$ cat config.mk
export PLATFORM = asap7
export DESIGN_NAME = snes_pad_emu
export DESIGN_NICKNAME = d
export VERILOG_FILES = /design/src/rtl/snes_pkg.sv /design/src/rtl/snes_sync_edge.sv /design/src/rtl/snes_pad_emu.sv
export SDC_FILE = /design/constraint.sdc
export NUM_CORES = 1
export LEC_CHECK = 0
export ABC_AREA = 1
export BUFFER_PORTS_ARGS = -buffer_cell BUFx3_ASAP7_75t_R
export CAP_MARGIN = 40
export CORE_MARGIN = 1.5
export CORE_UTILIZATION = 35
export CORNER = TC
export CTS_CLUSTER_DIAMETER = 25
export DETAILED_ROUTE_END_ITERATION = 12
export GPL_TIMING_DRIVEN = 0
export PLACE_DENSITY_LB_ADDON = 0.2
export RECOVER_POWER = 25
export SLEW_MARGIN = 20
export SYNTH_ARGS = -nofsm -noshare
export SYNTH_HDL_FRONTEND = slang
export SYNTH_SLANG_ARGS = --single-unit
$ cat constraint.sdc
# times in ps, capacitances in fF
create_clock -name clk -period 332 [get_ports clk]
set_clock_uncertainty 5 [all_clocks]
set_input_delay 49.8 -clock clk [delete_from_list [all_inputs] [get_ports clk]]
set_output_delay 49.8 -clock clk [all_outputs]
set_load 5 [all_outputs]
$ cat src/rtl/snes_pkg.sv
// Shared definitions for the SNES pad link: FSM states, frame length and button bit positions.
// Imported by both the pad emulator and the host reader.
package snes_pkg;

  typedef enum logic [1:0] {
    IDLE  = 2'd0,
    LOAD  = 2'd1,
    SHIFT = 2'd2
  } snes_state_t;

  localparam int SNES_NBITS = 16;

  localparam int BTN_B      = 0;
  localparam int BTN_Y      = 1;
  localparam int BTN_SELECT = 2;
  localparam int BTN_START  = 3;
  localparam int BTN_UP     = 4;
  localparam int BTN_DOWN   = 5;
  localparam int BTN_LEFT   = 6;
  localparam int BTN_RIGHT  = 7;
  localparam int BTN_A      = 8;
  localparam int BTN_X      = 9;
  localparam int BTN_L      = 10;
  localparam int BTN_R      = 11;

endpackage

$ cat src/rtl/snes_sync_edge.sv
// Synchroniser for one asynchronous host pin followed by a registered edge detector.
// level, rise and fall are all flop outputs, so pin-to-pulse latency is STAGES + 1 cycles.
module snes_sync_edge #(
  parameter int STAGES = 2
) (
  input  logic clk,
  input  logic rst,
  input  logic async_in,
  output logic level,
  output logic rise,
  output logic fall
);

  logic [STAGES-1:0] sync_q;
  logic              prev_q;

  always_ff @(posedge clk) begin
    if (rst) begin
      sync_q <= '0;
      prev_q <= 1'b0;
      rise   <= 1'b0;
      fall   <= 1'b0;
    end else begin
      sync_q <= {sync_q[STAGES-2:0], async_in};
      prev_q <= sync_q[STAGES-1];
      rise   <= sync_q[STAGES-1] & ~prev_q;
      fall   <= ~sync_q[STAGES-1] & prev_q;
    end
  end

  assign level = prev_q;

endmodule

$ cat src/rtl/snes_pad_emu.sv
// Device end of the SNES pad serial link: latches the button word and shifts it out
// LSB first, active-low, against the host's latch and shift clock.
//
//   state | meaning
//   IDLE  | no frame in flight, data line held high
//   LOAD  | host latch high, shift register tracks ~buttons every cycle
//   SHIFT | frame frozen, one bit advanced per snes_clk rise, stall timer running
module snes_pad_emu
  import snes_pkg::*;
#(
  parameter int SYNC_STAGES = 2,
  parameter int TIMEOUT_CYC = 100000
) (
  input  logic                  clk,
  input  logic                  rst,
  input  logic                  snes_latch,
  input  logic                  snes_clk,
  input  logic [SNES_NBITS-1:0] buttons,
  output logic                  snes_data,
  output logic                  frame_done,
  output logic                  proto_err
);

  localparam int TCW = $clog2(TIMEOUT_CYC);
  localparam logic [TCW-1:0] TO_LAST  = TCW'(TIMEOUT_CYC - 1);
  localparam logic [3:0]     BIT_LAST = 4'(SNES_NBITS - 1);

  logic latch_s, latch_rise, latch_fall;
  logic clk_s, clk_rise, clk_fall;
  logic unused_levels;

  snes_state_t           state;
  logic [SNES_NBITS-1:0] shreg;
  logic [3:0]            bcnt;
  logic [TCW-1:0]        tcnt;

  snes_sync_edge #(.STAGES(SYNC_STAGES)) u_sync_latch (
    .clk      (clk),
    .rst      (rst),
    .async_in (snes_latch),
    .level    (latch_s),
    .rise     (latch_rise),
    .fall     (latch_fall)
  );

  snes_sync_edge #(.STAGES(SYNC_STAGES)) u_sync_clk (
    .clk      (clk),
    .rst      (rst),
    .async_in (snes_clk),
    .level    (clk_s),
    .rise     (clk_rise),
    .fall     (clk_fall)
  );

  // The FSM is purely edge driven; the synchronised levels are kept for debug taps.
  assign unused_levels = latch_s ^ clk_s ^ clk_fall;

  always_ff @(posedge clk) begin
    if (rst) begin
      state      <= IDLE;
      snes_data  <= 1'b1;
      shreg      <= '1;
      bcnt       <= '0;
      tcnt       <= '0;
      frame_done <= 1'b0;
      proto_err  <= 1'b0;
    end else begin
      frame_done <= 1'b0;
      proto_err  <= 1'b0;
      case (state)
        IDLE: begin
          snes_data <= 1'b1;
          if (latch_rise) state <= LOAD;
        end

        LOAD: begin
          shreg     <= ~buttons;
          snes_data <= ~buttons[BTN_B];
          if (clk_rise) proto_err <= 1'b1;
          if (latch_fall) begin
            state <= SHIFT;
            bcnt  <= '0;
            tcnt  <= '0;
          end
        end

        SHIFT: begin
          // A latch restart takes priority and swallows a coincident clock edge.
          if (latch_rise) begin
            proto_err <= 1'b1;
            state     <= LOAD;
          end else if (clk_rise) begin
            tcnt <= '0;
            if (bcnt == BIT_LAST) begin
              snes_data  <= 1'b1;
              shreg      <= '1;
              frame_done <= 1'b1;
              bcnt       <= '0;
              state      <= IDLE;
            end else begin
              shreg     <= {1'b1, shreg[SNES_NBITS-1:1]};
              snes_data <= shreg[1];
              bcnt      <= bcnt + 4'd1;
            end
          end else if (tcnt == TO_LAST) begin
            proto_err <= 1'b1;
            snes_data <= 1'b1;
            state     <= IDLE;
          end else if (tcnt != '1) begin
            tcnt <= tcnt + TCW'(1);
          end
        end

        default: begin
          state     <= IDLE;
          snes_data <= 1'b1;
        end
      endcase
    end
  end

endmodule

==> impl_metrics.csv, run 1 <==
group,metric,value,unit
sta,hold_ws,8.96,ps
routing,antenna_left,0,
cells_and_area,drive_gt1_share,27.9,%
synthesis,avgSynthCellArea,0.126,um2
synthesis,yosys_warnings,1,
setup_path,critPathCaptureType,"flip-flop",
synthesis,syn_area,40.2,um2
synthesis,synth_cells,319,
setup_path,worst_path_dominant_cell_family,"simple AND/OR/NAND/NOR gates",
setup_path,arrival,358,ps
cells_and_area,final_nets,375,
sta,setup_viol,0,
routing,drt_wl_total,724,um
synthesis,ys_types,29,
setup_path,cp_slowest_cell,"DFFHQNx1",
routing,wl_per_cell,1.67,um
sta,slew_headroom,71.6,%
synthesis,ys_top_cells_by_area,"DFFHQNx1 (36%), NAND2x1 (8.7%), AOI21x1 (7.0%), NOR2x1 (6.3%), OA21x2 (6.1%)",
cells_and_area,n_antenna_cell,0,
min_path,hold_path.class,"primary input to flip-flop",
clock_tree,max-clock-path-buffers,2,
grt,first_global_vias,2688,
sta,finalHoldViolCount,0,
routing,first_pass_iters,4,
setup_path,crit_required,373,ps
setup_path,crit_buf_inv,2,
setup_path,max_stage_delay,71,ps
routing,via_count,2694,
floorplan,start_util,35.7,%
grt,grt_util_all_layers,4.90,%
sta,max_freq,3.16,GHz
placed_design,dp_hpwl,530,um
synthesis,yosys.area.top_type,"DFFHQNx1",
sta,period_needed,317,ps
sta,report.final.slew_viol_count,0,
pwr,p_per_area,11000,nW/um2
clock_tree,cts.sinks,50,
sta,tightest_slew,90.8,ps
placed_design,gp_congestion,0.518,
synthesis,synth-seq-cells,50,
synthesis,ys_seq_area_share,36.3,%
grt,overflow,0,
routing,drt_iter0_drc,32,
synthesis,syn_nets,339,
clock_tree,cts.clk_slew.worst_paths,30,ps
grt,grt_pass1_wl,1220,um
setup_path,critical_path_class,"flip-flop to flip-flop",
clock_tree,htreeDepth,2,
cells_and_area,area_growth,14.2,%
sta,rsz0062_at_grt,"false",
setup_path,cp_cell_sequence,"NOR2x2, NAND2x2, INVx2, NAND2x1, NOR2x1, AOI21x1, NAND2x2, NOR2x2, BUFx12f, NAND2x1, AOI21x1",
routing,drc,0,
placed_design,port_buffers,21,
clock_tree,cts_root_buffer,"BUFx4",
run_status,status,"finished, final reports clean",
setup_path,critical_path.max_fanout,10,
floorplan,rows,39,
floorplan,fp.dieW,13.7,um
clock_tree,cts-buffers-inserted,5,
synthesis,yosysTopAreaCellShare,36.3,%
sta,min_period_over_period,95.4,%
pwr,p_total,506,uW
clock_tree,clkLatencyLatePin,60,ps
pwr,ir_worst_vdd,3.15,mV
setup_path,start_kind,"flip-flop",
floorplan,core,113,um2
flow_run,drv_cap,0,
clock_tree,cts_tree,"built",
grt,grt_max_degree,16,
floorplan,die_h,13.7,um
floorplan,dieArea,188,um2
pwr,leakagePower,0.0405,uW
floorplan,ioPinCount,23,
routing,vias_per_cell,6.22,
cell usage after synthesis:
cell type   n
AND5x1      1
AO32x1      1
OAI21x1    19
OR3x1       3
INVx2       3
BUFx2      12
AOI21x1    24
AO221x1    14
AO21x1      4
NOR3x2      1
DFFHQNx1   50
AND4x1      3
NOR2x1     29
AOI22x1     1
AOI221x1    1
BUFx12f     1
OR4x1       1
NOR3x1      1
NAND3x1     3
AND2x2     12
XOR2x2      5
NOR2x2      2
NAND2x2     2
INVx1      40
AOI211x1    1
OA21x2     24
AND3x1     20
NAND2x1    40
OA211x2     1
worst register-to-register path: cells and delay by family (launching register included):
family | cells | stage delay, ps
AND/OR/NAND/NOR | 7 | 152
buffers and inverters | 2 | 39
AO/OA/AOI/OAI | 2 | 36
flip-flops | 1 | 71
per-layer routing:
layer	up-vias	global-route usage [%]	wire (um)	share of wire, %
M1	1134	-	-	-
M2	1464	11.2	313	43
M3	68	9.20	350	48
M4	28	1.36	31	4.3
M5	0	2.18	30	4.1
M6	0	0	0	0
M7	-	0	0	0
cell usage in the layout, fill, tap and decap left out, types with 3 or more instances in the layout:
cell type / netlist / final
NAND3x1: 3 / 3
AND4x1: 3 / 3
BUFx4: 0 / 5
AOI21x1: 24 / 24
DFFHQNx1: 50 / 50
BUFx2: 12 / 12
AND3x1: 20 / 20
NAND2x1: 40 / 40
OAI21x1: 19 / 19
NOR2x1: 29 / 29
BUFx3: 0 / 28
AO221x1: 14 / 14
XOR2x2: 5 / 5
INVx2: 3 / 3
OR3x1: 3 / 3
INVx1: 40 / 40
AO21x1: 4 / 4
OA21x2: 24 / 24
AND2x2: 12 / 12
report_power, final:
part	total, uW	internal (uW)	switching, uW
registers	237	221	15.5
clock network	102	42.3	59.9
logic	167	74.6	92.1
per-stage QoR:
stage	cells	setup TNS, ps	cell area, um2	worst slack, ps	utilization [%]
after floorplan	319	0	40.2	23.1	-
after CTS	430	0	45.6	7.11	40.5
after detailed placement	418	-51.8	44.3	-5.73	39.4
after global routing	433	0	45.9	0.437	40.8
final	433	0	45.9	15.2	40.8
after global placement	418	-71.1	44.3	-7.89	39.4
registers in the layout, summed over array words and instances (netlist names):
signal,count
bcnt,4
frame_done,1
proto_err,1
shreg,15
snes_data,1
state,2
tcnt,17
u_sync_clk.level,1
u_sync_clk.rise,1
u_sync_clk.sync_q,2
u_sync_latch.fall,1
u_sync_latch.level,1
u_sync_latch.rise,1
u_sync_latch.sync_q,2
cell type report:
cell class | count | area, um2
clock inverters | 1 | 0.117
plain buffers | 13 | 1.17
clock buffers | 6 | 0.714
well taps | 78 | 2.27
flip-flops and latches | 50 | 14.6
multi-input cells | 213 | 22.6
fillers | 610 | 66.7
inverters | 43 | 1.92
repair buffers | 29 | 2.57
cells by family after synthesis:
kind of cell	Yosys count	share of synthesized area (%)
buffers and inverters	56	7.62
flip-flops	50	36.3
XOR/XNOR	5	1.99
AND/OR/NAND/NOR	118	27.7
AO/OA/AOI/OAI	90	26.4
final timing paths:
path / start / end / slack, ps / cells after the start
setup / recovery: tcnt[1]$_SDFFE_PP0P_ / tcnt[8]$_SDFFE_PP0P_ / 15 / 11
hold / removal: buttons[15] / shreg[15]$_SDFFE_PP1P_ / 9 / 3
hold reg to reg: u_sync_clk.sync_q[0]$_SDFF_PP0_ / u_sync_clk.sync_q[1]$_SDFF_PP0_ / 44 / 1
setup reg to reg: tcnt[1]$_SDFFE_PP0P_ / tcnt[8]$_SDFFE_PP0P_ / 15 / 11
what timing repair did:
item | in CTS | in global routing
hold buffers | 2 | 0
hold endpoints to repair | 2 | 0
setup endpoints to repair | 10 | 20
setup buffers | 3 | 3
resized for setup | 0 | 2
pin swaps | 0 | 0
Note: power is estimated with default switching activity, not from simulation.
==> run 2: changes to the inputs <==
- ABC_AREA: 1 -> unset
==> impl_metrics.csv, run 2 <==
group,metric,value,unit
setup_path,crit_required,378,ps
sta,min_period_over_period,97.7,%
sta,hold_ws,5.99,ps
floorplan,ioPinCount,23,
sta,tightest_slew,70.5,ps
clock_tree,htreeDepth,2,
sta,finalHoldViolCount,0,
cells_and_area,drive_gt1_share,32.6,%
cells_and_area,largest_reg_flops,17,
cells_and_area,final_core_util,41.2,%
setup_path,cp_slowest_cell,"DFFHQNx2",
synthesis,synth_cells,298,
min_path,hold_path.class,"primary input to flip-flop",
floorplan,start_util,36.1,%
routing,drt_wl_total,828,um
setup_path,start_kind,"flip-flop",
routing,wl_per_cell,2.02,um
grt,first_global_vias,2655,
sta,slew_headroom,78.0,%
setup_path,critical_path_class,"flip-flop to flip-flop",
synthesis,ys_top_cells_by_area,"DFFHQNx1 (37%), NOR2x1 (5.6%), OR4x1 (5.5%), OA21x2 (5.0%), AO221x1 (4.9%)",
placed_design,dp_hpwl,590,um
grt,grt_max_degree,17,
synthesis,netlist_top_cells_count,"DFFHQNx1 (50), INVx1 (25), NOR2x1 (25)",
floorplan,dieArea,184,um2
synthesis,yosys_warnings,1,
flow_run,drv_cap,0,
setup_path,max_stage_delay,78,ps
routing,wl_m2,355,um
routing,antenna_left,0,
cells_and_area,layout_common_cells,"DFFHQNx1 (48), BUFx3 (30), INVx1 (25), NOR2x1 (25), BUFx2 (22)",
grt,overflow,0,
cells_and_area,final_common_cell,"DFFHQNx1",
cells_and_area,final_nets,353,
clock_tree,cts.clk_slew.worst_paths,50,ps
pwr,leakagePower,0.0405,uW
placed_design,gp_congestion,0.548,
synthesis,synthFlopType,"DFFHQNx1",
synthesis,yosys.area.top_type,"DFFHQNx1",
floorplan,core,108,um2
routing,drc,0,
synthesis,avgSynthCellArea,0.131,um2
sta,report.final.slew_viol_count,0,
synthesis,synth-seq-cells,50,
sta,max_freq,3.08,GHz
routing,vias_per_cell,7.07,
pwr,p_per_area,6530,nW/um2
routing,drt_iter0_drc,50,
grt,grt_pass1_wl,1340,um
cells_and_area,n_antenna_cell,0,
sta,setup_viol,0,
synthesis,syn_area,39.0,um2
sta,rsz0062_at_grt,"false",
run_status,status,"finished, final reports clean",
grt,grt_util_all_layers,5.70,%
routing,first_pass_iters,4,
setup_path,arrival,370,ps
pwr,ir_worst_vdd,3.24,mV
floorplan,die_h,13.6,um
clock_tree,max-clock-path-buffers,2,
clock_tree,cts_root_buffer,"BUFx2",
synthesis,ys_types,37,
setup_path,critPathCaptureType,"flip-flop",
clock_tree,clkLatencyLatePin,63,ps
cells_and_area,top_register,"tcnt",
setup_path,cp_cell_sequence,"OR5x1, NOR2x1, AND4x2, BUFx3, AO22x1, AO211x2",
synthesis,synth_most_common_cell,"DFFHQNx1",
routing,dr_wl_m4,69,um
sta,postLayoutSetupSlackWorst,7.52,ps
cells_and_area,area_growth,14.1,%
synthesis,syn_nets,318,
synthesis,ys_seq_area_share,37.4,%
clock_tree,cts_tree,"built",
sta,tns,0,ps
clock_tree,cts-buffers-inserted,5,
synthesis,yosysTopAreaCellShare,37.4,%
floorplan,rows,38,
placed_design,pre_cts_slack,9.19,ps
placed_design,port_buffers,21,
synthesis,async_flop_share,0,%
setup_path,critical_path.max_fanout,10,
floorplan,fp.dieW,13.6,um
routing,m3_length,385,um
sta,period_needed,324,ps
routing,via_count,2898,
clock_tree,cts.sinks,50,
cells_and_area,top_regs,"tcnt x17, shreg x15, bcnt x4",
==> run 2: cell count changes in the layout (fill, tap and decap cells not counted), sizes merged, moves of 5 or more <==
| cell | before | now |
|---|---|---|
| INV | 44 | 28 |
| AO32 | 1 | 10 |
| NAND2 | 42 | 19 |
| OAI21 | 19 | 3 |
| NOR2 | 31 | 26 |
| AND4 | 3 | 8 |
| AND2 | 12 | 17 |
| OR3 | 3 | 15 |
| BUF | 48 | 56 |
| OA21 | 24 | 19 |
| OR4 | 1 | 21 |
| AOI21 | 24 | 1 |
==> run 2: stage by stage <==
step / power [uW] / cell area [um2] / cells
after floorplan: 205 / 39.0 / 298
after global placement: 212 / 43.0 / 395
after detailed placement: 212 / 43.0 / 395
after CTS: 293 / 44.1 / 406
after global routing: 299 / 44.5 / 410
final: 291 / 44.5 / 410
==> run 2: area by class of cell <==
type                       instances  area, um2
buffer                            22       1.85
timing repair buffer              28       2.39
sequential                        50       14.6
multi-input combinational        199       21.3
fill                             540       63.6
clock buffer                       6      0.481
tap                               76       2.22
inverter                          27       1.22
clock inverter                     2      0.394
==> run 2: kinds of logic (layout without fill, tap and decap cells) <==
group | count (synthesis) | in the layout | synth area share (%)
XOR/XNOR | 1 | 1 | 0.412
AO/OA/AOI/OAI | 65 | 65 | 21.6
flip-flops | 50 | 50 | 37.4
buffers and inverters | 49 | 85 | 7.89
AND/OR/NAND/NOR | 133 | 133 | 32.7
==> run 2: routing by layer <==
layer  track usage, %  share of wire (%)
M7                  0                  0
M3               10.7                 46
M5               1.48                2.2
M4               2.12                8.3
M6                  0                  0
M2               13.5                 43
==> run 2: what timing repair did <==
item	4_1_cts	5_1_grt
setup buffers	0	4
gates resized for setup	0	2
hold buffers	3	0
hold endpoints to repair	3	0
endpoints found under the setup margin	0	2
==> run 2: final timing paths <==
path / from / cells after the start / endpoint / slack, ps
hold reg to reg: u_sync_latch.sync_q[0]$_SDFF_PP0_ / 1 / u_sync_latch.sync_q[1]$_SDFF_PP0_ / 43
setup / recovery: tcnt[6]$_SDFFE_PP0P_ / 6 / tcnt[2]$_SDFFE_PP0P_ / 8
hold / removal: snes_latch / 3 / u_sync_latch.sync_q[0]$_SDFF_PP0_ / 6
setup reg to reg: tcnt[6]$_SDFFE_PP0P_ / 6 / tcnt[2]$_SDFFE_PP0P_ / 8
==> run 2: worst max-delay path, delay by kind of cell, from the launching register on <==
| kind | cells | cell delay, ps |
|---|---|---|
| simple gates | 3 | 145 |
| flops | 1 | 78 |
| compound gates | 2 | 51 |
| buf+inv | 1 | 33 |
==> run 2: report_power, final <==
group          switching (uW)  internal, uW  leakage (uW)
clock                    62.1          24.5      0.000696
sequential               1.75           181        0.0110
combinational            10.7          10.9        0.0288
total                    74.5           216        0.0405
==> run 3: changes to the inputs <==
- CORE_ASPECT_RATIO: unset -> 1.4
- CTS_CLUSTER_DIAMETER: 25 -> unset
- SLEW_MARGIN: 20 -> unset
==> impl_metrics.csv, run 3 (same netlist as run 2, synthesis figures left out) <==
group,metric,value,unit
pwr,p_comb_share,7.2,%
pwr,ir_worst_vdd,2.20,mV
placed_design,dp_hpwl,614,um
clock_tree,clkLatencyLatePin,59,ps
routing,drc,0,
placed_design,pre_cts_slack,8.42,ps
sta,postLayoutSetupSlackWorst,11.3,ps
cells_and_area,largest_reg_flops,17,
clock_tree,cts.clk_slew.worst_paths,28,ps
sta,max_freq,3.12,GHz
grt,first_global_vias,2735,
flow_run,drv_cap,0,
clock_tree,cts_root_buffer,"BUFx4",
routing,drt_iter0_drc,92,
placed_design,port_buffers,21,
cells_and_area,postLayoutCellArea,44.5,um2
floorplan,ioPinCount,23,
clock_tree,cts.sinks,50,
floorplan,rows,45,
pwr,seqPwrFrac,61.7,%
routing,wl_per_cell,2.02,um
floorplan,core,108,um2
min_path,min_from,"buttons[15]",
cells_and_area,layout_common_cells,"DFFHQNx1 (49), BUFx3 (27), INVx1 (26)",
cells_and_area,area_growth,14.1,%
sta,min_period_over_period,96.6,%
clock_tree,cts-buffers-inserted,5,
cells_and_area,drive_gt1_share,31.4,%
floorplan,start_util,36.2,%
sta,setup_viol,0,
setup_path,critical_path_class,"flip-flop to flip-flop",
sta,tns,0,ps
clock_tree,cts_tree,"built",
cells_and_area,top_regs,"tcnt x17, shreg x15, bcnt x4",
sta,tightest_slew,74.7,ps
routing,via_count,2878,
pwr,p_per_area,6680,nW/um2
cells_and_area,final_nets,350,
cells_and_area,n_antenna_cell,0,
routing,drt_wl_total,850,um
setup_path,start_kind,"flip-flop",
placed_design,placed_cells,409,
grt,grt_util_all_layers,5.70,%
pwr,p_clk_share,31.1,%
placed_design,gp_congestion,0.537,
grt,overflow,0,
min_path,hold_end,"shreg[15]$_SDFFE_PP1P_",
routing,vias_per_cell,6.84,
min_path,hold_path.class,"primary input to flip-flop",
clock_tree,htreeDepth,2,
grt,grt_pass1_wl,1350,um
setup_path,crit_required,377,ps
sta,rsz0062_at_grt,"false",
pwr,swShare,23.6,%
setup_path,r2r_cells,6,
setup_path,critical_path.max_fanout,10,
min_path,hold_depth,3,
cells_and_area,final_core_util,41.3,%
cells_and_area,final_common_cell,"DFFHQNx1",
routing,antenna_left,0,
setup_path,reg2reg_slack,11,ps
setup_path,r2r-end,"tcnt[2]$_SDFFE_PP0P_",
sta,finalHoldViolCount,0,
sta,period_needed,321,ps
run_status,status,"finished, final reports clean",
floorplan,die_h,15.5,um
cells_and_area,layout.cells.non_filler,421,
pwr,leakagePower,0.0400,uW
grt,grt_max_degree,15,
setup_path,critPathCaptureType,"flip-flop",
cells_and_area,top_register,"tcnt",
setup_path,arrival,366,ps
cells_and_area,fill_cells,579,
sta,slew_headroom,76.7,%
pwr,power.switching,70.2,uW
routing,first_pass_iters,4,
setup_path,r2r_start,"tcnt[6]$_SDFFE_PP0P_",
sta,report.final.slew_viol_count,0,
placed_design,postPlaceCellArea,43.4,um2
clock_tree,max-clock-path-buffers,2,
floorplan,dieArea,185,um2
pwr,internal_power,227,uW
floorplan,fp.dieW,11.9,um
-- run 3: cell count changes in the layout (fill, tap and decap cells not counted), sizes merged --
cell     delta
CKINVDC     -1
BUF         -2
-- run 3: power groups by stage --
stage / combinational [uW] / sequential, uW / clock (uW)
global route: 22.6 / 183 / 99.8
detailed placement: 21.3 / 191 / 0
global placement: 21.2 / 191 / 0
finish: 21.5 / 183 / 92.3
CTS: 21.8 / 183 / 94.5
floorplan: 14.0 / 191 / 0
-- run 3: what timing repair did --
action,CTS,global route
gates resized for setup,0,1
hold buffers,2,0
setup buffers,0,2
endpoints found under the setup margin,0,1
endpoints found under the hold margin,2,0
-- run 3: area by class of cell --
type                       instances  area, um2  share of cell area, %
inverter                          27       1.21                   2.72
buffer                            22       1.85                   4.17
clock inverter                     1     0.0729                  0.164
tap                               90       2.62                   5.90
sequential                        50       14.6                   32.8
clock buffer                       7      0.656                   1.48
multi-input combinational        199       21.3                   48.0
timing repair buffer              25       2.13                   4.79
-- run 3: how the worst max path moves through the flow --
stage / startpoint / endpoint / slack, ps / cells past startpoint
global route: tcnt[6]$_SDFFE_PP0P_ / tcnt[2]$_SDFFE_PP0P_ / 5 / 6
finish: tcnt[6]$_SDFFE_PP0P_ / tcnt[2]$_SDFFE_PP0P_ / 11 / 6
global placement: tcnt[5]$_SDFFE_PP0P_ / tcnt[2]$_SDFFE_PP0P_ / 9 / 6
detailed placement: tcnt[5]$_SDFFE_PP0P_ / tcnt[2]$_SDFFE_PP0P_ / 8 / 6
CTS: tcnt[5]$_SDFFE_PP0P_ / tcnt[2]$_SDFFE_PP0P_ / 9 / 6
floorplan: tcnt[5]$_SDFFE_PP0P_ / tcnt[2]$_SDFFE_PP0P_ / 36 / 6
-- run 3: stage by stage --
stage               total power, uW  hold slack [ps]
finish                          297             4.90
global route                    305             2.81
CTS                             299             4.53
detailed placement              212             44.5
global placement                212             44.2
floorplan                       205             43.9
-- run 3: layer usage --
metal  GRT usage, %  wire [um]
M5             1.61         18
M7                0          0
M2             12.0        327
M6                0          0
M4             1.39         44
M3             12.4        459
-- run 3: worst max-delay path, cell delays in order (launching register included) --
cell and delay, ps:
DFFHQNx1 74, OR5x1 68, NOR2x1 28, AND4x2 51, BUFx3 33, AO22x1 28, AO211x2 24
